### src/rtl/lcd_power_on_pkg.sv
// Shared definitions for the 4-bit LCD power-on sequencer: timing defaults
// (cycles at 50 MHz), the power-on nibble constants and the FSM encoding.
package lcd_power_on_pkg;

  // Power-on timing defaults in clock cycles.
  localparam int T_PWR_DEF    = 750000; // 15 ms
  localparam int T_SETUP_DEF  = 2;
  localparam int T_E_HIGH_DEF = 12;     // 240 ns
  localparam int T_GAP0_DEF   = 205000; // 4.1 ms
  localparam int T_GAP1_DEF   = 5000;   // 100 us
  localparam int T_GAP2_DEF   = 2000;   // 40 us
  localparam int T_GAP3_DEF   = 2000;   // 40 us
  localparam int CNT_W_DEF    = 20;

  // Command timings used by lcd_control after the handoff.
  localparam int T_CMD_SHORT  = 2078;
  localparam int T_CMD_LONG   = 82000;

  localparam logic [3:0] NIB_WAKE   = 4'h3;
  localparam logic [3:0] NIB_4BIT   = 4'h2;
  localparam logic [3:0] NIB_IDLE   = 4'h0;

  typedef enum logic [2:0] {
    IDLE     = 3'd0,
    WAIT_PWR = 3'd1,
    SETUP    = 3'd2,
    PULSE    = 3'd3,
    GAP      = 3'd4,
    DONE     = 3'd5
  } state_t;

  // Power-on nibble for write index 0..3: three wake-ups, then the switch to 4-bit mode.
  function automatic logic [3:0] pwr_nibble(input logic [1:0] idx);
    logic [3:0] nib;
    case (idx)
      2'd0:    nib = NIB_WAKE;
      2'd1:    nib = NIB_WAKE;
      2'd2:    nib = NIB_WAKE;
      2'd3:    nib = NIB_4BIT;
      default: nib = NIB_IDLE;
    endcase
    return nib;
  endfunction

endpackage

### src/rtl/lcd_power_on.sv
// LCD power-on initialization sequencer: writes 0x3, 0x3, 0x3, 0x2 with the
// mandated delays, then raises a sticky init_done for lcd_control.
module lcd_power_on
  import lcd_power_on_pkg::*;
#(
  parameter int T_PWR    = T_PWR_DEF,
  parameter int T_SETUP  = T_SETUP_DEF,
  parameter int T_E_HIGH = T_E_HIGH_DEF,
  parameter int T_GAP0   = T_GAP0_DEF,
  parameter int T_GAP1   = T_GAP1_DEF,
  parameter int T_GAP2   = T_GAP2_DEF,
  parameter int T_GAP3   = T_GAP3_DEF,
  parameter int CNT_W    = CNT_W_DEF
) (
  input  logic       clk,
  input  logic       reset,
  input  logic       start,
  output logic [3:0] sf_d,
  output logic       lcd_e,
  output logic       busy,
  output logic       init_done
);

  localparam logic [CNT_W-1:0] CNT_ZERO  = {CNT_W{1'b0}};
  localparam logic [CNT_W-1:0] CNT_ONE   = {{(CNT_W-1){1'b0}}, 1'b1};
  localparam logic [CNT_W-1:0] LD_PWR    = CNT_W'(T_PWR - 1);
  localparam logic [CNT_W-1:0] LD_SETUP  = CNT_W'(T_SETUP - 1);
  localparam logic [CNT_W-1:0] LD_E_HIGH = CNT_W'(T_E_HIGH - 1);

  state_t           state_r;
  state_t           state_s;
  logic [CNT_W-1:0] cnt_r;
  logic [CNT_W-1:0] cnt_s;
  logic [1:0]       idx_r;
  logic [1:0]       idx_s;
  logic [3:0]       sf_d_s;
  logic             lcd_e_s;
  logic             busy_s;
  logic             init_done_s;

  // Gap length after write idx, as a counter reload value.
  function automatic logic [CNT_W-1:0] gap_load(input logic [1:0] idx);
    logic [CNT_W-1:0] ld;
    case (idx)
      2'd0:    ld = CNT_W'(T_GAP0 - 1);
      2'd1:    ld = CNT_W'(T_GAP1 - 1);
      2'd2:    ld = CNT_W'(T_GAP2 - 1);
      2'd3:    ld = CNT_W'(T_GAP3 - 1);
      default: ld = CNT_W'(T_GAP3 - 1);
    endcase
    return ld;
  endfunction

  // Next-state, counter and write-index decode; each timed state loads N-1 on entry.
  always_comb begin
    state_s = state_r;
    cnt_s   = cnt_r;
    idx_s   = idx_r;
    case (state_r)
      IDLE: begin
        if (start) begin
          state_s = WAIT_PWR;
          cnt_s   = LD_PWR;
          idx_s   = 2'd0;
        end else begin
          state_s = IDLE;
          cnt_s   = CNT_ZERO;
          idx_s   = 2'd0;
        end
      end
      WAIT_PWR: begin
        if (cnt_r == CNT_ZERO) begin
          state_s = SETUP;
          cnt_s   = LD_SETUP;
          idx_s   = 2'd0;
        end else begin
          cnt_s = cnt_r - CNT_ONE;
        end
      end
      SETUP: begin
        if (cnt_r == CNT_ZERO) begin
          state_s = PULSE;
          cnt_s   = LD_E_HIGH;
        end else begin
          cnt_s = cnt_r - CNT_ONE;
        end
      end
      PULSE: begin
        if (cnt_r == CNT_ZERO) begin
          state_s = GAP;
          cnt_s   = gap_load(idx_r);
        end else begin
          cnt_s = cnt_r - CNT_ONE;
        end
      end
      GAP: begin
        if (cnt_r != CNT_ZERO) begin
          cnt_s = cnt_r - CNT_ONE;
        end else if (idx_r == 2'd3) begin
          state_s = DONE;
          cnt_s   = CNT_ZERO;
        end else begin
          state_s = SETUP;
          cnt_s   = LD_SETUP;
          idx_s   = idx_r + 2'd1;
        end
      end
      DONE: begin
        state_s = DONE;
        cnt_s   = CNT_ZERO;
      end
      default: begin
        state_s = IDLE;
        cnt_s   = CNT_ZERO;
        idx_s   = 2'd0;
      end
    endcase
  end

  // Pin values for the coming cycle, decoded from the next state so the pins are plain flops.
  always_comb begin
    sf_d_s      = NIB_IDLE;
    lcd_e_s     = 1'b0;
    busy_s      = 1'b0;
    init_done_s = 1'b0;
    case (state_s)
      IDLE: begin
        busy_s = 1'b0;
      end
      WAIT_PWR: begin
        busy_s = 1'b1;
      end
      SETUP: begin
        sf_d_s = pwr_nibble(idx_s);
        busy_s = 1'b1;
      end
      PULSE: begin
        sf_d_s  = pwr_nibble(idx_s);
        lcd_e_s = 1'b1;
        busy_s  = 1'b1;
      end
      GAP: begin
        sf_d_s = pwr_nibble(idx_s);
        busy_s = 1'b1;
      end
      DONE: begin
        init_done_s = 1'b1;
      end
      default: begin
        busy_s = 1'b0;
      end
    endcase
  end

  // State, counter, index and registered pin outputs; reset clears lcd_e immediately.
  always_ff @(posedge clk or negedge reset) begin
    if (!reset) begin
      state_r   <= IDLE;
      cnt_r     <= CNT_ZERO;
      idx_r     <= 2'd0;
      sf_d      <= NIB_IDLE;
      lcd_e     <= 1'b0;
      busy      <= 1'b0;
      init_done <= 1'b0;
    end else begin
      state_r   <= state_s;
      cnt_r     <= cnt_s;
      idx_r     <= idx_s;
      sf_d      <= sf_d_s;
      lcd_e     <= lcd_e_s;
      busy      <= busy_s;
      init_done <= init_done_s;
    end
  end

endmodule
### config.mk
export PLATFORM = ihp-sg13g2
export DESIGN_NAME = lcd_power_on
export DESIGN_NICKNAME = d
export VERILOG_FILES = /design/src/rtl/lcd_power_on_pkg.sv /design/src/rtl/lcd_power_on.sv
export SDC_FILE = /design/constraint.sdc
export NUM_CORES = 1
export LEC_CHECK = 0
export BUFFER_PORTS_ARGS = -buffer_cell sg13g2_buf_2
export CELL_PAD_IN_SITES_DETAIL_PLACEMENT = 1
export CELL_PAD_IN_SITES_GLOBAL_PLACEMENT = 1
export CORE_UTILIZATION = 45
export CTS_CLUSTER_DIAMETER = 150
export DETAILED_ROUTE_END_ITERATION = 8
export PLACE_DENSITY = 0.76
export SYNTH_ARGS = -nofsm -noshare
export SYNTH_HDL_FRONTEND = slang
export SYNTH_SLANG_ARGS = --single-unit
### constraint.sdc
create_clock -name clk -period 3.6 [get_ports clk]
set_input_delay 0.54 -clock clk [delete_from_list [all_inputs] [get_ports clk]]
set_output_delay 0.54 -clock clk [all_outputs]
set_load 0.05 [all_outputs]
## Word-level counts from Yosys, hierarchy flattened

Index checks and enable logic that the tools add are counted.

- $add $sub $neg: 2
- Eq/ne operators: 16
- Mux-type cells: 24
- Reduce and logical (&&, ||, !) cells: 10

Operators with widths:

| kind | number |
|---|---|
| 2-to-1 mux 20 bit | 5 |
| one-hot mux 20 bit (5 select lines) | 1 |
| one-hot mux 20 bit (3 select lines) | 1 |
| zero test 20 bit | 1 |
| nonzero test 20 bit | 1 |
| subtractor 20 x 1 -> 20 bit, second input constant | 1 |
| one-hot mux 3 bit (6 select lines) | 1 |
| 2-to-1 mux 3 bit | 5 |
| equality test 3 x 2 -> 1 bit, second input constant | 4 |
| equality test 3 bit, second input constant | 4 |
| OR reduction 3 bit | 3 |
| equality test 2 bit, second input constant | 4 |
| one-hot mux 4 bit (2 select lines) | 1 |
| equality test 3 x 1 -> 1 bit, second input constant | 2 |
| 2-to-1 mux 2 bit | 3 |
| one-hot mux 2 bit (3 select lines) | 1 |
| 2-to-1 mux 1 bit | 5 |
| equality test 2 x 1 -> 1 bit, second input constant | 2 |
| zero test 2 bit | 2 |
| 2-to-1 mux 4 bit | 1 |
| OR reduction 4 bit | 1 |
| zero test 3 bit | 1 |
| adder 2 x 1 -> 2 bit, second input constant | 1 |
| OR reduction 2 bit | 1 |

- Bits in registers: 32
- Input port bits: 3
- Output and inout bits: 7
- Logic and storage cells: 59

## Logic depth before layout (Yosys ltp)

Gate-level depths: netlist of run 1.

- Depth after elaboration: 8
- Gate-level depth with buffers: 7
- Depth with buffers taken out: 5

## Least setup slack after synthesis of run 1

Ideal clock, no wire load.

- Path kind: register -> register
- From: register cnt_r[0]
- To: register busy
- Arrival time: 1.093 ns
- Data required time: 3.477 ns
- Path slack: 2.384 ns
- Cell stages (with the launch flop): 7
- Cells stage by stage: dfrbpq_1 or4_1 nor4_2 nand2_2 buf_4 o21ai_1 nand2b_1

- Word-level cells in the longest chain between the ends: 6

RTL lines:

| item | RTL line | RTL |
|---|---|---|
| start, declared | lcd_power_on.sv:32 | `logic [CNT_W-1:0] cnt_r;` |
| start signal, assigned | lcd_power_on.sv:167 | `cnt_r <= cnt_s;` |
| nonzero test 20 bit / zero test 20 bit (equally long branches) | - |  |
| 2-to-1 mux 3 bit (on tied branches) | - |  |
| one-hot mux 3 bit (6 select lines) * | lcd_power_on.sv:59 | `case (state_r)` |
| equality test 3 bit (tied with other cells) | lcd_power_on.sv:126 | `case (state_s)` |
| OR reduction 4 bit (no line) * | - |  |
| 2-to-1 mux 1 bit * | lcd_power_on.sv:126 |  |
| net busy_s | lcd_power_on.sv:38 | `logic busy_s;` |
| end signal, assigned | lcd_power_on.sv:171 | `busy <= busy_s;` |
| end, declared | lcd_power_on.sv:20 | `output logic busy,` |

The timed path passes the listed nets; every way through them passes the cells marked *.

## Worst setup path after layout of run 1

- From: register cnt_r[0]
- To: register cnt_r[12]

- Word-level cells in the longest chain between the ends: 3

RTL lines:

| item | RTL line | RTL |
|---|---|---|
| subtractor 20 x 1 -> 20 bit (tied with other cells) | - |  |
| 2-to-1 mux 20 bit (on tied branches) | - |  |
| one-hot mux 20 bit (5 select lines) * | lcd_power_on.sv:59 |  |
| net cnt_s[12] | lcd_power_on.sv:33 | `logic [CNT_W-1:0] cnt_s;` |

Marks and branches as above.

==> results of run 1 <==
==> kinds of logic after synthesis <==
logic type	after synthesis
DFF	30
and+or+nand+nor	89
other	1
AOI/OAI and AO/OA	48
buffers and inverters	20
muxes	1
xor gates and xnor gates	12
==> worst reg2reg max path: stages, from the launching register on <==
cell and delay (ns):
dfrbpq_1 0.25, or4_1 0.29, nor4_2 0.33, nand2_2 0.20, buf_1 0.15, o21ai_1 0.18
a22oi_1 0.11
==> flip-flops by register name (all words and copies together), names as in the netlist <==
register / cells
init_done: 1
idx_r: 2
cnt_r: 20
lcd_e: 1
state_r: 3
sf_d: 2
busy: 1
==> layout make-up <==
cell class	instances	share of cell area (%)
inverter	8	1.303
tie	2	0.4343
sequential	30	43.97
timing repair buffer	20	4.723
multi-input combinational	150	45.33
clock inverter	2	0.3257
clock buffer	9	3.909
==> routing by layer <==
layer | track usage [%] | routed length, um | up-vias
Metal1 | - | - | 760
Metal2 | 17.72 | 3386 | 726
Metal5 | 0 | 0 | -
Metal3 | 10.01 | 2610 | 34
Metal4 | 0 | 220 | 0
==> power breakdown <==
| group | switching (mW) | internal [mW] |
|---|---|---|
| logic | 0.00720 | 0.00131 |
| registers | 0 | 0.426 |
| clock network | 0.0809 | 0.0929 |
==> cell usage in the layout, fill, tap and decap left out, types with 4 or more instances in the layout <==
cell and instances:
a21oi_1 12, a22oi_1 5, and2_1 6, buf_1 13
buf_2 7, buf_4 9, dfrbpq_1 30, inv_1 10
nand2_1 12, nand3_1 14, nand3b_1 5, nand4_1 5
nor2_1 18, nor2b_1 7, nor3_1 6, nor4_2 4
o21ai_1 27, xnor2_1 7, xor2_1 5
==> synth_stat cells, types with 6 or more instances <==
library cell	instances
xnor2_1	7
o21ai_1	27
dfrbpq_1	30
nor3_1	6
nand3_1	14
nor2_1	18
a21oi_1	12
nor2b_1	7
buf_1	9
and2_1	6
inv_1	8
nand2_1	12
==> per-stage QoR <==
stage	worst slack (ns)	std cells
floorplan	2.384	202
CTS	1.990	221
global placement	2.086	210
finish	1.966	221
global route	1.825	221
detailed placement	2.009	210
==> worst min path at each step <==
stage | end | slack, ns
after global placement | cnt_r[19]$_DFF_PN0_ | 0.29
after CTS | cnt_r[19]$_DFF_PN0_ | 0.30
after detailed placement | cnt_r[19]$_DFF_PN0_ | 0.29
after global routing | cnt_r[19]$_DFF_PN0_ | 0.32
after floorplan | cnt_r[19]$_DFF_PN0_ | 0.27
final | cnt_r[19]$_DFF_PN0_ | 0.30
==> results.md, run 1 <==
* Antenna fix cells at 0
* Post-route cell area at 3342 um^2
* YS warnings at 1
* Hold-fix buffers, CTS at 0
* Final Critical Period at 1.634 ns
* Pins over their fanout limit at 0
* Worst Path Arrival at 1.72 ns
* Hold Startpoint: cnt_r[19]$_DFF_PN0_
* Sink Count at 30
* Max stage delay cell, worst path: nor4_2
* Worst-case reg-to-reg path depth at 6
* Simple-gate share of the synthesized area at 27.45%
* Half-perimeter wire length after placement at 4677 um
* Slew HR at 86.08%
* Post-CTS setup buffers at 0
* Share of cells above drive strength 1 at 9.955%
* Internal reg-to-reg setup slack at 1.97 ns
* Max frequency at 0.6121 GHz
* Final Hold Fails at 0
* Max-slew violations at 0
* Post-synthesis compound-gate area fraction at 14.76%
* Largest net degree at the start of global routing at 9
* VDD IR max at 1.293 mV
* HP Class: reg2reg
* RSZ-0062 raised after global routing: no
* GR Overflow Total at 0
* DIE AREA at 14,030 um^2
* Root buffer cell: buf_4
* R2R Path Start: cnt_r[0]$_DFF_PN0_
* Mapped cell area at 3133 um^2
* Final Total Pwr at 0.6088 mW
* Wire per inst at 28.13 um
* Wire length of the first global-routing pass at 10,220 um
* CP delay by family, top: simple AND/OR/NAND/NOR gates
* Antenna violations before repair at 0
* End of the worst register-to-register path: cnt_r[12]$_DFF_PN0_
* Resized cells post-CTS at 0
* TritonCTS clock tree: built
* Worst-path clk slew at 0.04 ns
* Setup violators final at 0
* Die Ht at 118.4 um
* Synth top area share at 46.90%
* Max Cap Viol at 0
* Fin crit share at 45.38%
* CP required at 3.69 ns
* GRT Total Usage at 6.693%
* Post-route ant nets at 0
* Largest family of logic cells by synthesized area: simple AND/OR/NAND/NOR gates
* CTS Buffer Depth at 2
* DIE WIDTH at 118.4 um
* Final GP Congestion at 0.4997
* Synth Flop Type: dfrbpq_1
* Mux cell area share after synthesis at 0.5791%
* DP Area at 3201 um^2
* Number of H-tree levels at 3
* Cell Chain, Critical Path: or4_1, nor4_2, nand2_2, buf_1, o21ai_1, a22oi_1
* Largest stage delay, worst path at 0.33 ns
* Area of the multi-input gates at 1515 um^2
* Final core occ at 50.70%
* Routed Wire Length at 6217 um
* Status: completed
* # nets final at 224
* Starting Density at 47.54%
* CP Capture Type: flop
* Avg Cell Area, Syn at 15.59 um^2
* FF/Latch Area at 1470 um^2
* Synth unique cells at 30
* Startpoint types: flop
* Crit path buffers/inverters at 1
* Synthesis-stage register bit count at 30
* Crit path from: cnt_r[0]$_DFF_PN0_
* Worst setup path end: cnt_r[12]$_DFF_PN0_
* Final Skew at 0.006822 ns
* Number of CTS-inserted buffers at 9
* Pre-antenna DRT Iters at 4
* Site Rows at 21
* Hold path depth at 2
* Drc violations at 0
* Clock Latency Late Sink at 0.22 ns
* Ports at 10
* Tap Count at 0
* Core area at 6592 um^2
* Seq/Total Area, Yosys at 46.90%
* Post-synthesis xor/xnor area fraction at 5.559%
* Vias in the first global route at 1,615
* Vias/cell at 6.878
* Critical Path Stages at 6
* Area Growth Syn to Fin at 6.659%
* Setup TNS at 0 ns
* CP max FO at 7
* Worst-Margin Slew at 0.3489 ns
* Worst Setup Path Type: reg2reg
* Power per cell area at 182.2 nW/um^2
* Dominant cell type by area after synthesis: dfrbpq_1
* Fillers at 460
* Post-Synthesis Cells at 201
* Hold Slack at 0.2989 ns
* Top post-synthesis cells by area: dfrbpq_1 47%, o21ai_1 7.8%, nor2_1 4.2%
* Initial drt markers at 96
* Port-buffer cells at 7
* Vias after detailed routing at 1,520
* Static Leak at 193.2 nW
Power figures use the tool's default switching activity.
==> run 2: changes to the inputs <==
--- a/config.mk
+++ b/config.mk
@@ -5,13 +5,14 @@
 export SDC_FILE = /design/constraint.sdc
 export NUM_CORES = 1
 export LEC_CHECK = 0
+export ABC_AREA = 1
 export BUFFER_PORTS_ARGS = -buffer_cell sg13g2_buf_2
 export CELL_PAD_IN_SITES_DETAIL_PLACEMENT = 1
 export CELL_PAD_IN_SITES_GLOBAL_PLACEMENT = 1
 export CORE_UTILIZATION = 45
 export CTS_CLUSTER_DIAMETER = 150
 export DETAILED_ROUTE_END_ITERATION = 8
-export PLACE_DENSITY = 0.76
+export PLACE_DENSITY = 0.77
 export SYNTH_ARGS = -nofsm -noshare
 export SYNTH_HDL_FRONTEND = slang
 export SYNTH_SLANG_ARGS = --single-unit
==> constraint.sdc (replaced) <==
create_clock -name clk -period 1.6 [get_ports clk]
set_input_delay 0.24 -clock clk [delete_from_list [all_inputs] [get_ports clk]]
set_output_delay 0.24 -clock clk [all_outputs]
set_load 0.05 [all_outputs]
==> run 2 against run 1 <==
Register-to-register slack worse by 1.8 ns. Sequential share of layout area up 1.6 points. Critical path depth up 5. Global-route usage down 0.66 points. Clock-buffer cell count unchanged. Clock skew down 0.0035 ns. Wire length down 14%. Sequential power up 130%. Worst setup slack worse by 1.8 ns. Hold slack worse by 0.036 ns. Total power up 130%. Critical path type unchanged. Highest routed layer unchanged.
==> results.md, run 2 <==
* Dominant cell type by area after synthesis: dfrbpq_1 (unchanged)
* CP delay by family, top: simple AND/OR/NAND/NOR gates (unchanged)
* Cell Chain, Critical Path: nor3_2, nand2_2, nor2_2, nand3_1, buf_1, nand2_1, nand2_1, nand2_1, nand3_1, nand2_2, nand2b_1 (was or4_1, nor4_2, nand2_2, buf_1, o21ai_1, a22oi_1)
* Synth unique cells at 28 (was 30)
* Largest net degree at the start of global routing at 9 (unchanged)
* Ports at 10 (unchanged)
* Max stage delay cell, worst path: dfrbpq_1 (was nor4_2)
* Final Critical Period at 1.451 ns (was 1.634 ns)
* Synth Flop Type: dfrbpq_1 (unchanged)
* Final Total Pwr at 1.377 mW (was 0.6088 mW)
* VDD IR max at 3.101 mV (was 1.293 mV)
* Power per cell area at 427.5 nW/um^2 (was 182.2 nW/um^2)
* Max-slew violations at 0 (unchanged)
* # nets final at 226 (was 224)
* DIE WIDTH at 115.7 um (was 118.4 um)
* Vias/cell at 6.103 (was 6.878)
* Sink Count at 30 (unchanged)
* Crit-path most repeated cell: nand2_1
* Largest stage delay, worst path at 0.22 ns (was 0.33 ns)
* Max frequency at 0.6890 GHz (was 0.6121 GHz)
* GR Overflow Total at 0 (unchanged)
* Pins over their fanout limit at 0 (unchanged)
* Wire length of the first global-routing pass at 8942 um (was 10,220 um)
* Hold Slack at 0.2624 ns (was 0.2989 ns)
* CP Capture Type: flop (unchanged)
* Drc violations at 0 (unchanged)
* HP Class: in2async (was reg2reg)
* GR Layer Usage Metal3 at 8.925% (was 10.01%)
* Flop pwr share at 70.5% (was 70.0%)
* Final GP Congestion at 0.4804 (was 0.4997)
* Pre-CTS WS at 0.1471 ns (was 2.009 ns)
* Area Growth Syn to Fin at 9.901% (was 6.659%)
* Routed Wire Length at 5375 um (was 6217 um)
* Max FFs per register at 20 (unchanged)
* Synthesis-stage register bit count at 30 (unchanged)
* Vias in the first global route at 1,453 (was 1,615)
* Clock Latency Late Sink at 0.22 ns (about the same)
* Max Cap Viol at 0 (unchanged)
* Port-buffer cells at 7 (unchanged)
* Status: completed (unchanged)
* Crit path from: cnt_r[0]$_DFF_PN0_ (unchanged)
* Antenna violations before repair at 0 (unchanged)
* Net Sw Frac at 14.06% (was 14.47%)
* Number of H-tree levels at 3 (unchanged)
* Most frequent cells in the layout: 30 x dfrbpq_1, 28 x inv_1, 26 x nand2_1, 17 x buf_1, 16 x nor2_1 (was 30 x dfrbpq_1, 27 x o21ai_1, 18 x nor2_1, 14 x nand3_1, 13 x buf_1)
* Top reg by flops: cnt_r (unchanged)
* Share of cells above drive strength 1 at 14.80% (was 9.955%)
* CP max FO at 7 (unchanged)
* Worst Setup Path Type: reg2reg (unchanged)
* Fin crit share at 90.71% (was 45.38%)
* Comb pwr share at 1.3% (was 1.4%)
* Half-perimeter wire length after placement at 4147 um (was 4677 um)
* Startpoint types: flop (unchanged)
* Top Registers: cnt_r: 20 flops, state_r: 3 flops (unchanged)
* Final Hold Fails at 0 (unchanged)
* GRT Total Usage at 6.029% (was 6.693%)
* DIE AREA at 13,390 um^2 (was 14,030 um^2)
* Mapped cell area at 2932 um^2 (was 3133 um^2)
* Wire per inst at 24.10 um (was 28.13 um)
* YS warnings at 1 (unchanged)
* Vias after detailed routing at 1,361 (was 1,520)
* Avg Cell Area, Syn at 15.27 um^2 (was 15.59 um^2)
* Synth top area share at 50.12% (was 46.90%)
* Post-route cell area at 3222 um^2 (was 3342 um^2)
* Static Leak at 168.2 nW (was 193.2 nW)
* Tap Count at 0 (unchanged)
* Core area at 6060 um^2 (was 6592 um^2)
* Top post-synthesis cells by area: dfrbpq_1 50%, nand2_1 6.4%, inv_1 4.8% (was dfrbpq_1 47%, o21ai_1 7.8%, nor2_1 4.2%)
* Seq/Total Area, Yosys at 50.12% (was 46.90%)
* Initial drt markers at 125 (was 96)
* Root buffer cell: buf_4 (unchanged)
* Site Rows at 20 (was 21)
* Internal at 1.184 mW (was 0.5206 mW)
* Number of CTS-inserted buffers at 9 (unchanged)
* Slew HR at 88.80% (was 86.08%)
* Synth cell count leaders: 30 x dfrbpq_1, 26 x inv_1, 26 x nand2_1 (was 30 x dfrbpq_1, 27 x o21ai_1, 18 x nor2_1)
* Metal4 Track Usage GR at 0% (unchanged)
* Final Skew at 0.003362 ns (was 0.006822 ns)
* Most common cell after layout, fill and taps aside: dfrbpq_1 (unchanged)
* R2R Path Start: cnt_r[0]$_DFF_PN0_ (unchanged)
* Worst-Margin Slew at 0.2809 ns (was 0.3489 ns)
* Resized cells post-CTS at 0 (unchanged)
* Worst setup margin at 0.1486 ns (was 1.966 ns)
* Post-Synthesis Cells at 192 (was 201)
* Crit path buffers/inverters at 1 (unchanged)
* Switch Pwr at 0.1937 mW (was 0.08808 mW)
* DP Area at 3037 um^2 (was 3201 um^2)
* Fillers at 428 (was 460)
* Setup violators final at 0 (unchanged)
* Layer with the highest usage: Metal2 (unchanged)
* Antenna fix cells at 0 (unchanged)
* Worst-path clk slew at 0.04 ns (about the same)
* Leading cell type by number of instances after synthesis: dfrbpq_1 (unchanged)
* Post-route ant nets at 0 (unchanged)
* CTS Buffer Depth at 2 (unchanged)
* Pre-antenna DRT Iters at 4 (unchanged)
* Starting Density at 48.38% (was 47.54%)
* Metal2 global-route usage at 16.14% (was 17.72%)
* CP required at 1.71 ns (was 3.69 ns)
* TritonCTS clock tree: built (unchanged)
* Clock power share at 28.2% (was 28.6%)
* Die Ht at 115.7 um (was 118.4 um)
* Worst Path Arrival at 1.56 ns (was 1.72 ns)
[run 2: path summary, 6_finish.rpt]
| path | end | cells past startpoint | slack (ns) |
|---|---|---|---|
| setup / recovery | busy$_DFF_PN0_ | 11 | 0.15 |
| min in group clk | cnt_r[19]$_DFF_PN0_ | 2 | 0.31 |
| hold reg to reg | cnt_r[19]$_DFF_PN0_ | 2 | 0.31 |
| max in group asynchronous | cnt_r[17]$_DFF_PN0_ | 3 | 0.97 |
| hold / removal | init_done$_DFF_PN0_ | 1 | 0.26 |
| setup reg to reg | busy$_DFF_PN0_ | 11 | 0.15 |
[run 2: cell families after synthesis]
| logic type | synth area share [%] |
|---|---|
| AO/OA/AOI/OAI | 10.46 |
| XOR/XNOR | 5.446 |
| buffers and inverters | 6.621 |
| flip-flops | 50.12 |
| other | 0.2475 |
| AND/OR/NAND/NOR | 27.10 |
[run 2: layer usage]
layer	vias to the layer above	wire length, um
Metal1	699	-
Metal2	648	3108
Metal3	14	2217
Metal4	0	48
Metal5	-	0
[run 2: repair_timing]
item                                    CTS  global route
endpoints found under the setup margin    0             3
hold buffers                              0             0
setup buffers                             0             6
[run 2: worst reg2reg max path, stage by stage (launching register included)]
cell and delay [ns]:
dfrbpq_1 0.22, nor3_2 0.14, nand2_2 0.08, nor2_2 0.13, nand3_1 0.14, buf_1 0.15, nand2_1 0.07, nand2_1 0.06
nand2_1 0.06, nand3_1 0.15, nand2_2 0.08, nand2b_1 0.06
[run 2: per-stage QoR]
step / instances / utilization (%) / setup TNS (ns)
floorplan: 193 / - / 0
global placement: 206 / 50.12 / 0
detailed placement: 206 / 50.12 / 0
CTS: 217 / 52.46 / 0
global route: 223 / 53.17 / -0.03663
finish: 223 / 53.17 / 0
[run 2: layout make-up]
class	count	area [um^2]	area share, %
tie	2	14.52	0.4505
sequential	30	1470	45.61
clock buffer	9	130.6	4.054
timing repair buffer	24	186.9	5.800
inverter	27	148.8	4.617
clock inverter	2	10.89	0.3378
multi-input combinational	129	1261	39.13
[run 2: power groups by stage]
stage / clock [mW] / sequential, mW / combinational (mW)
CTS: 0.397 / 0.972 / 0.0180
global placement: 0 / 0.982 / 0.0177
global route: 0.428 / 0.971 / 0.0200
finish: 0.388 / 0.972 / 0.0179
detailed placement: 0 / 0.981 / 0.0180
floorplan: 0 / 0.982 / 0.00549
==> run 3: changes to the inputs <==
--- a/config.mk
+++ b/config.mk
@@ -13,6 +13,7 @@
 export CTS_CLUSTER_DIAMETER = 150
 export DETAILED_ROUTE_END_ITERATION = 8
 export PLACE_DENSITY = 0.77
+export REMOVE_ABC_BUFFERS = 1
 export SYNTH_ARGS = -nofsm -noshare
 export SYNTH_HDL_FRONTEND = slang
 export SYNTH_SLANG_ARGS = --single-unit
==> run 3 against run 2 <==
Combinational power is 2% higher. Wire length is 4.1% higher. Sequential share of layout area is 0.41 points higher. Clock-buffer cell count stayed put. Flip-flop and latch count stayed put. Critical path type unchanged. Largest cell class unchanged. Largest power group unchanged. Highest routed layer unchanged.
==> results.md, run 3 (synthesis results as in run 2) <==
* Status: completed (unchanged)
* TritonCTS clock tree: built (unchanged)
* # nets final at 222 (was 226)
* Drc violations at 0 (unchanged)
* Area Growth Syn to Fin at 8.911% (was 9.901%)
* Final GP Congestion at 0.4543 (was 0.4804)
* Worst-path clk slew at 0.04 ns (about the same)
* Half-perimeter wire length after placement at 4294 um (was 4147 um)
* Share of cells above drive strength 1 at 15.07% (was 14.80%)
* Worst Setup Path Type: reg2reg (unchanged)
* RSZ-0062 raised after global routing: no
* Max frequency at 0.6699 GHz (was 0.6890 GHz)
* Resized cells post-CTS at 0 (unchanged)
* Crit path buffers/inverters at 1 (unchanged)
* Vias in the first global route at 1,487 (was 1,453)
* Largest stage delay, worst path at 0.22 ns (about the same)
* Max stage delay cell, worst path: dfrbpq_1 (unchanged)
* Top Registers: cnt_r: 20 flops, state_r: 3 flops (unchanged)
* CP required at 1.71 ns (about the same)
* Top reg by flops: cnt_r (unchanged)
* Largest net degree at the start of global routing at 9 (unchanged)
* DIE WIDTH at 115.7 um (unchanged)
* Die Ht at 115.7 um (unchanged)
* Antenna violations before repair at 0 (unchanged)
* Most frequent cells in the layout: 30 x dfrbpq_1, 28 x inv_1, 26 x nand2_1, 16 x nor2_1 (was 30 x dfrbpq_1, 28 x inv_1, 26 x nand2_1, 17 x buf_1, 16 x nor2_1)
* Final Critical Period at 1.493 ns (was 1.451 ns)
* VDD IR max at 2.776 mV (was 3.101 mV)
* Power per cell area at 433.0 nW/um^2 (was 427.5 nW/um^2)
* Max-slew violations at 0 (unchanged)
* Number of CTS-inserted buffers at 9 (unchanged)
* Pre-antenna DRT Iters at 5 (was 4)
* HP Class: in2async (unchanged)
* CP delay by family, top: simple AND/OR/NAND/NOR gates (unchanged)
* Sink Count at 30 (unchanged)
* Pins over their fanout limit at 0 (unchanged)
* Internal reg-to-reg setup slack at 0.11 ns (was 0.15 ns)
* Vias after detailed routing at 1,395 (was 1,361)
* Slew HR at 89.12% (was 88.80%)
* Port-buffer cells at 7 (unchanged)
* Starting Density at 48.38% (unchanged)
* Max FFs per register at 20 (unchanged)
* Worst-Margin Slew at 0.2727 ns (was 0.2809 ns)
* Final core occ at 52.69% (was 53.17%)
* Wire per inst at 25.55 um (was 24.10 um)
* Initial drt markers at 73 (was 125)
* Clock Latency Late Sink at 0.22 ns (about the same)
* Ports at 10 (unchanged)
* Fin crit share at 93.29% (was 90.71%)
* Setup TNS at 0 ns (unchanged)
* Cell Chain, Critical Path: nor3_2, nand2_2, nor2_2, buf_1, nand4_1, nand2_2, nand2_1, a21oi_2, nand2_2, a21oi_2 (was nor3_2, nand2_2, nor2_2, nand3_1, buf_1, nand2_1, nand2_1, nand2_1, nand3_1, nand2_2, nand2b_1)
* Comb pwr share at 1.3% (about the same)
* GRT Total Usage at 6.299% (was 6.029%)
* Crit-path most repeated cell: nand2_2 (was nand2_1)
* Net Sw Frac at 14.40% (was 14.06%)
* Switch Pwr at 0.1991 mW (was 0.1937 mW)
* Core area at 6060 um^2 (unchanged)
* Worst Path Arrival at 1.60 ns (was 1.56 ns)
* Root buffer cell: buf_4 (unchanged)
* Fillers at 433 (was 428)
* Tap Count at 0 (unchanged)
* Number of H-tree levels at 3 (unchanged)
* GR Overflow Total at 0 (unchanged)
* Setup violators final at 0 (unchanged)
* CP Capture Type: flop (unchanged)
* Final Skew at 0.006392 ns (was 0.003362 ns)
* Internal at 1.183 mW (was 1.184 mW)
* Post-route ant nets at 0 (unchanged)
* Vias/cell at 6.370 (was 6.103)
* Antenna fix cells at 0 (unchanged)
* Pre-CTS WS at 0.1256 ns (was 0.1471 ns)
* Worst setup margin at 0.1073 ns (was 0.1486 ns)
* Static Leak at 170.5 nW (was 168.2 nW)
* Most common cell after layout, fill and taps aside: dfrbpq_1 (unchanged)
* Site Rows at 20 (unchanged)
* Final Hold Fails at 0 (unchanged)
* Startpoint types: flop (unchanged)
* DIE AREA at 13,390 um^2 (unchanged)
* CTS Buffer Depth at 2 (unchanged)
* Max Cap Viol at 0 (unchanged)
* Clock power share at 28.4% (was 28.2%)
* Wire length of the first global-routing pass at 9302 um (was 8942 um)
* CP max FO at 7 (unchanged)
* Routed Wire Length at 5596 um (was 5375 um)
* Flop pwr share at 70.3% (was 70.5%)
## run 3: changes by cell type in the layout (fill, tap and decap cells not counted)
cell   change
buf_1      -4
## run 3: final timing paths
path,from,to,cells after the start
hold / removal,reset,cnt_r[0]$_DFF_PN0_,1
setup reg to reg,cnt_r[0]$_DFF_PN0_,sf_d[0]$_DFF_PN0_,10
setup / recovery,cnt_r[0]$_DFF_PN0_,sf_d[0]$_DFF_PN0_,10
max in group asynchronous,reset,cnt_r[13]$_DFF_PN0_,3
hold reg to reg,cnt_r[19]$_DFF_PN0_,cnt_r[19]$_DFF_PN0_,2
min in group clk,cnt_r[19]$_DFF_PN0_,cnt_r[19]$_DFF_PN0_,2
## run 3: layer usage
metal / up-vias / wire [um] / track usage, %
Metal1: 698 / - / -
Metal2: 649 / 3097 / 16.95
Metal3: 48 / 2213 / 9.029
Metal4: 0 / 284 / 0.3151
Metal5: - / 0 / 0
## run 3: per-stage QoR
stage | area (um^2) | power, mW | cells | hold slack [ns]
final | 3193 | 1.383 | 219 | 0.2682
after global routing | 3193 | 1.433 | 219 | 0.2633
after CTS | 3186 | 1.395 | 218 | 0.2772
after detailed placement | 3045 | 1.000 | 207 | 0.3065
after global placement | 3045 | 0.9997 | 207 | 0.2955
after floorplan | 2894 | 0.9867 | 188 | 0.2786
## run 3: power groups by stage
| stage | combinational, mW | clock (mW) | sequential, mW |
|---|---|---|---|
| after detailed placement | 0.0189 | 0 | 0.981 |
| after CTS | 0.0190 | 0.405 | 0.971 |
| after global placement | 0.0183 | 0 | 0.981 |
| after floorplan | 0.00452 | 0 | 0.982 |
| after global routing | 0.0209 | 0.442 | 0.970 |
| final | 0.0183 | 0.393 | 0.971 |
## run 3: cell type report
class	count	area [um^2]	share of cell area [%]
Clock buffer	9	130.6	4.091
Clock inverter	2	10.89	0.3409
Inverter	27	148.8	4.659
Multi-Input combinational cell	129	1261	39.49
Sequential cell	30	1470	46.02
Tie cell	2	14.52	0.4545
Timing Repair Buffer	20	157.9	4.943
## run 3: timing repair
action,in CTS,in global routing
setup buffers,0,1
endpoints found under the setup margin,0,3
hold buffers,0,0
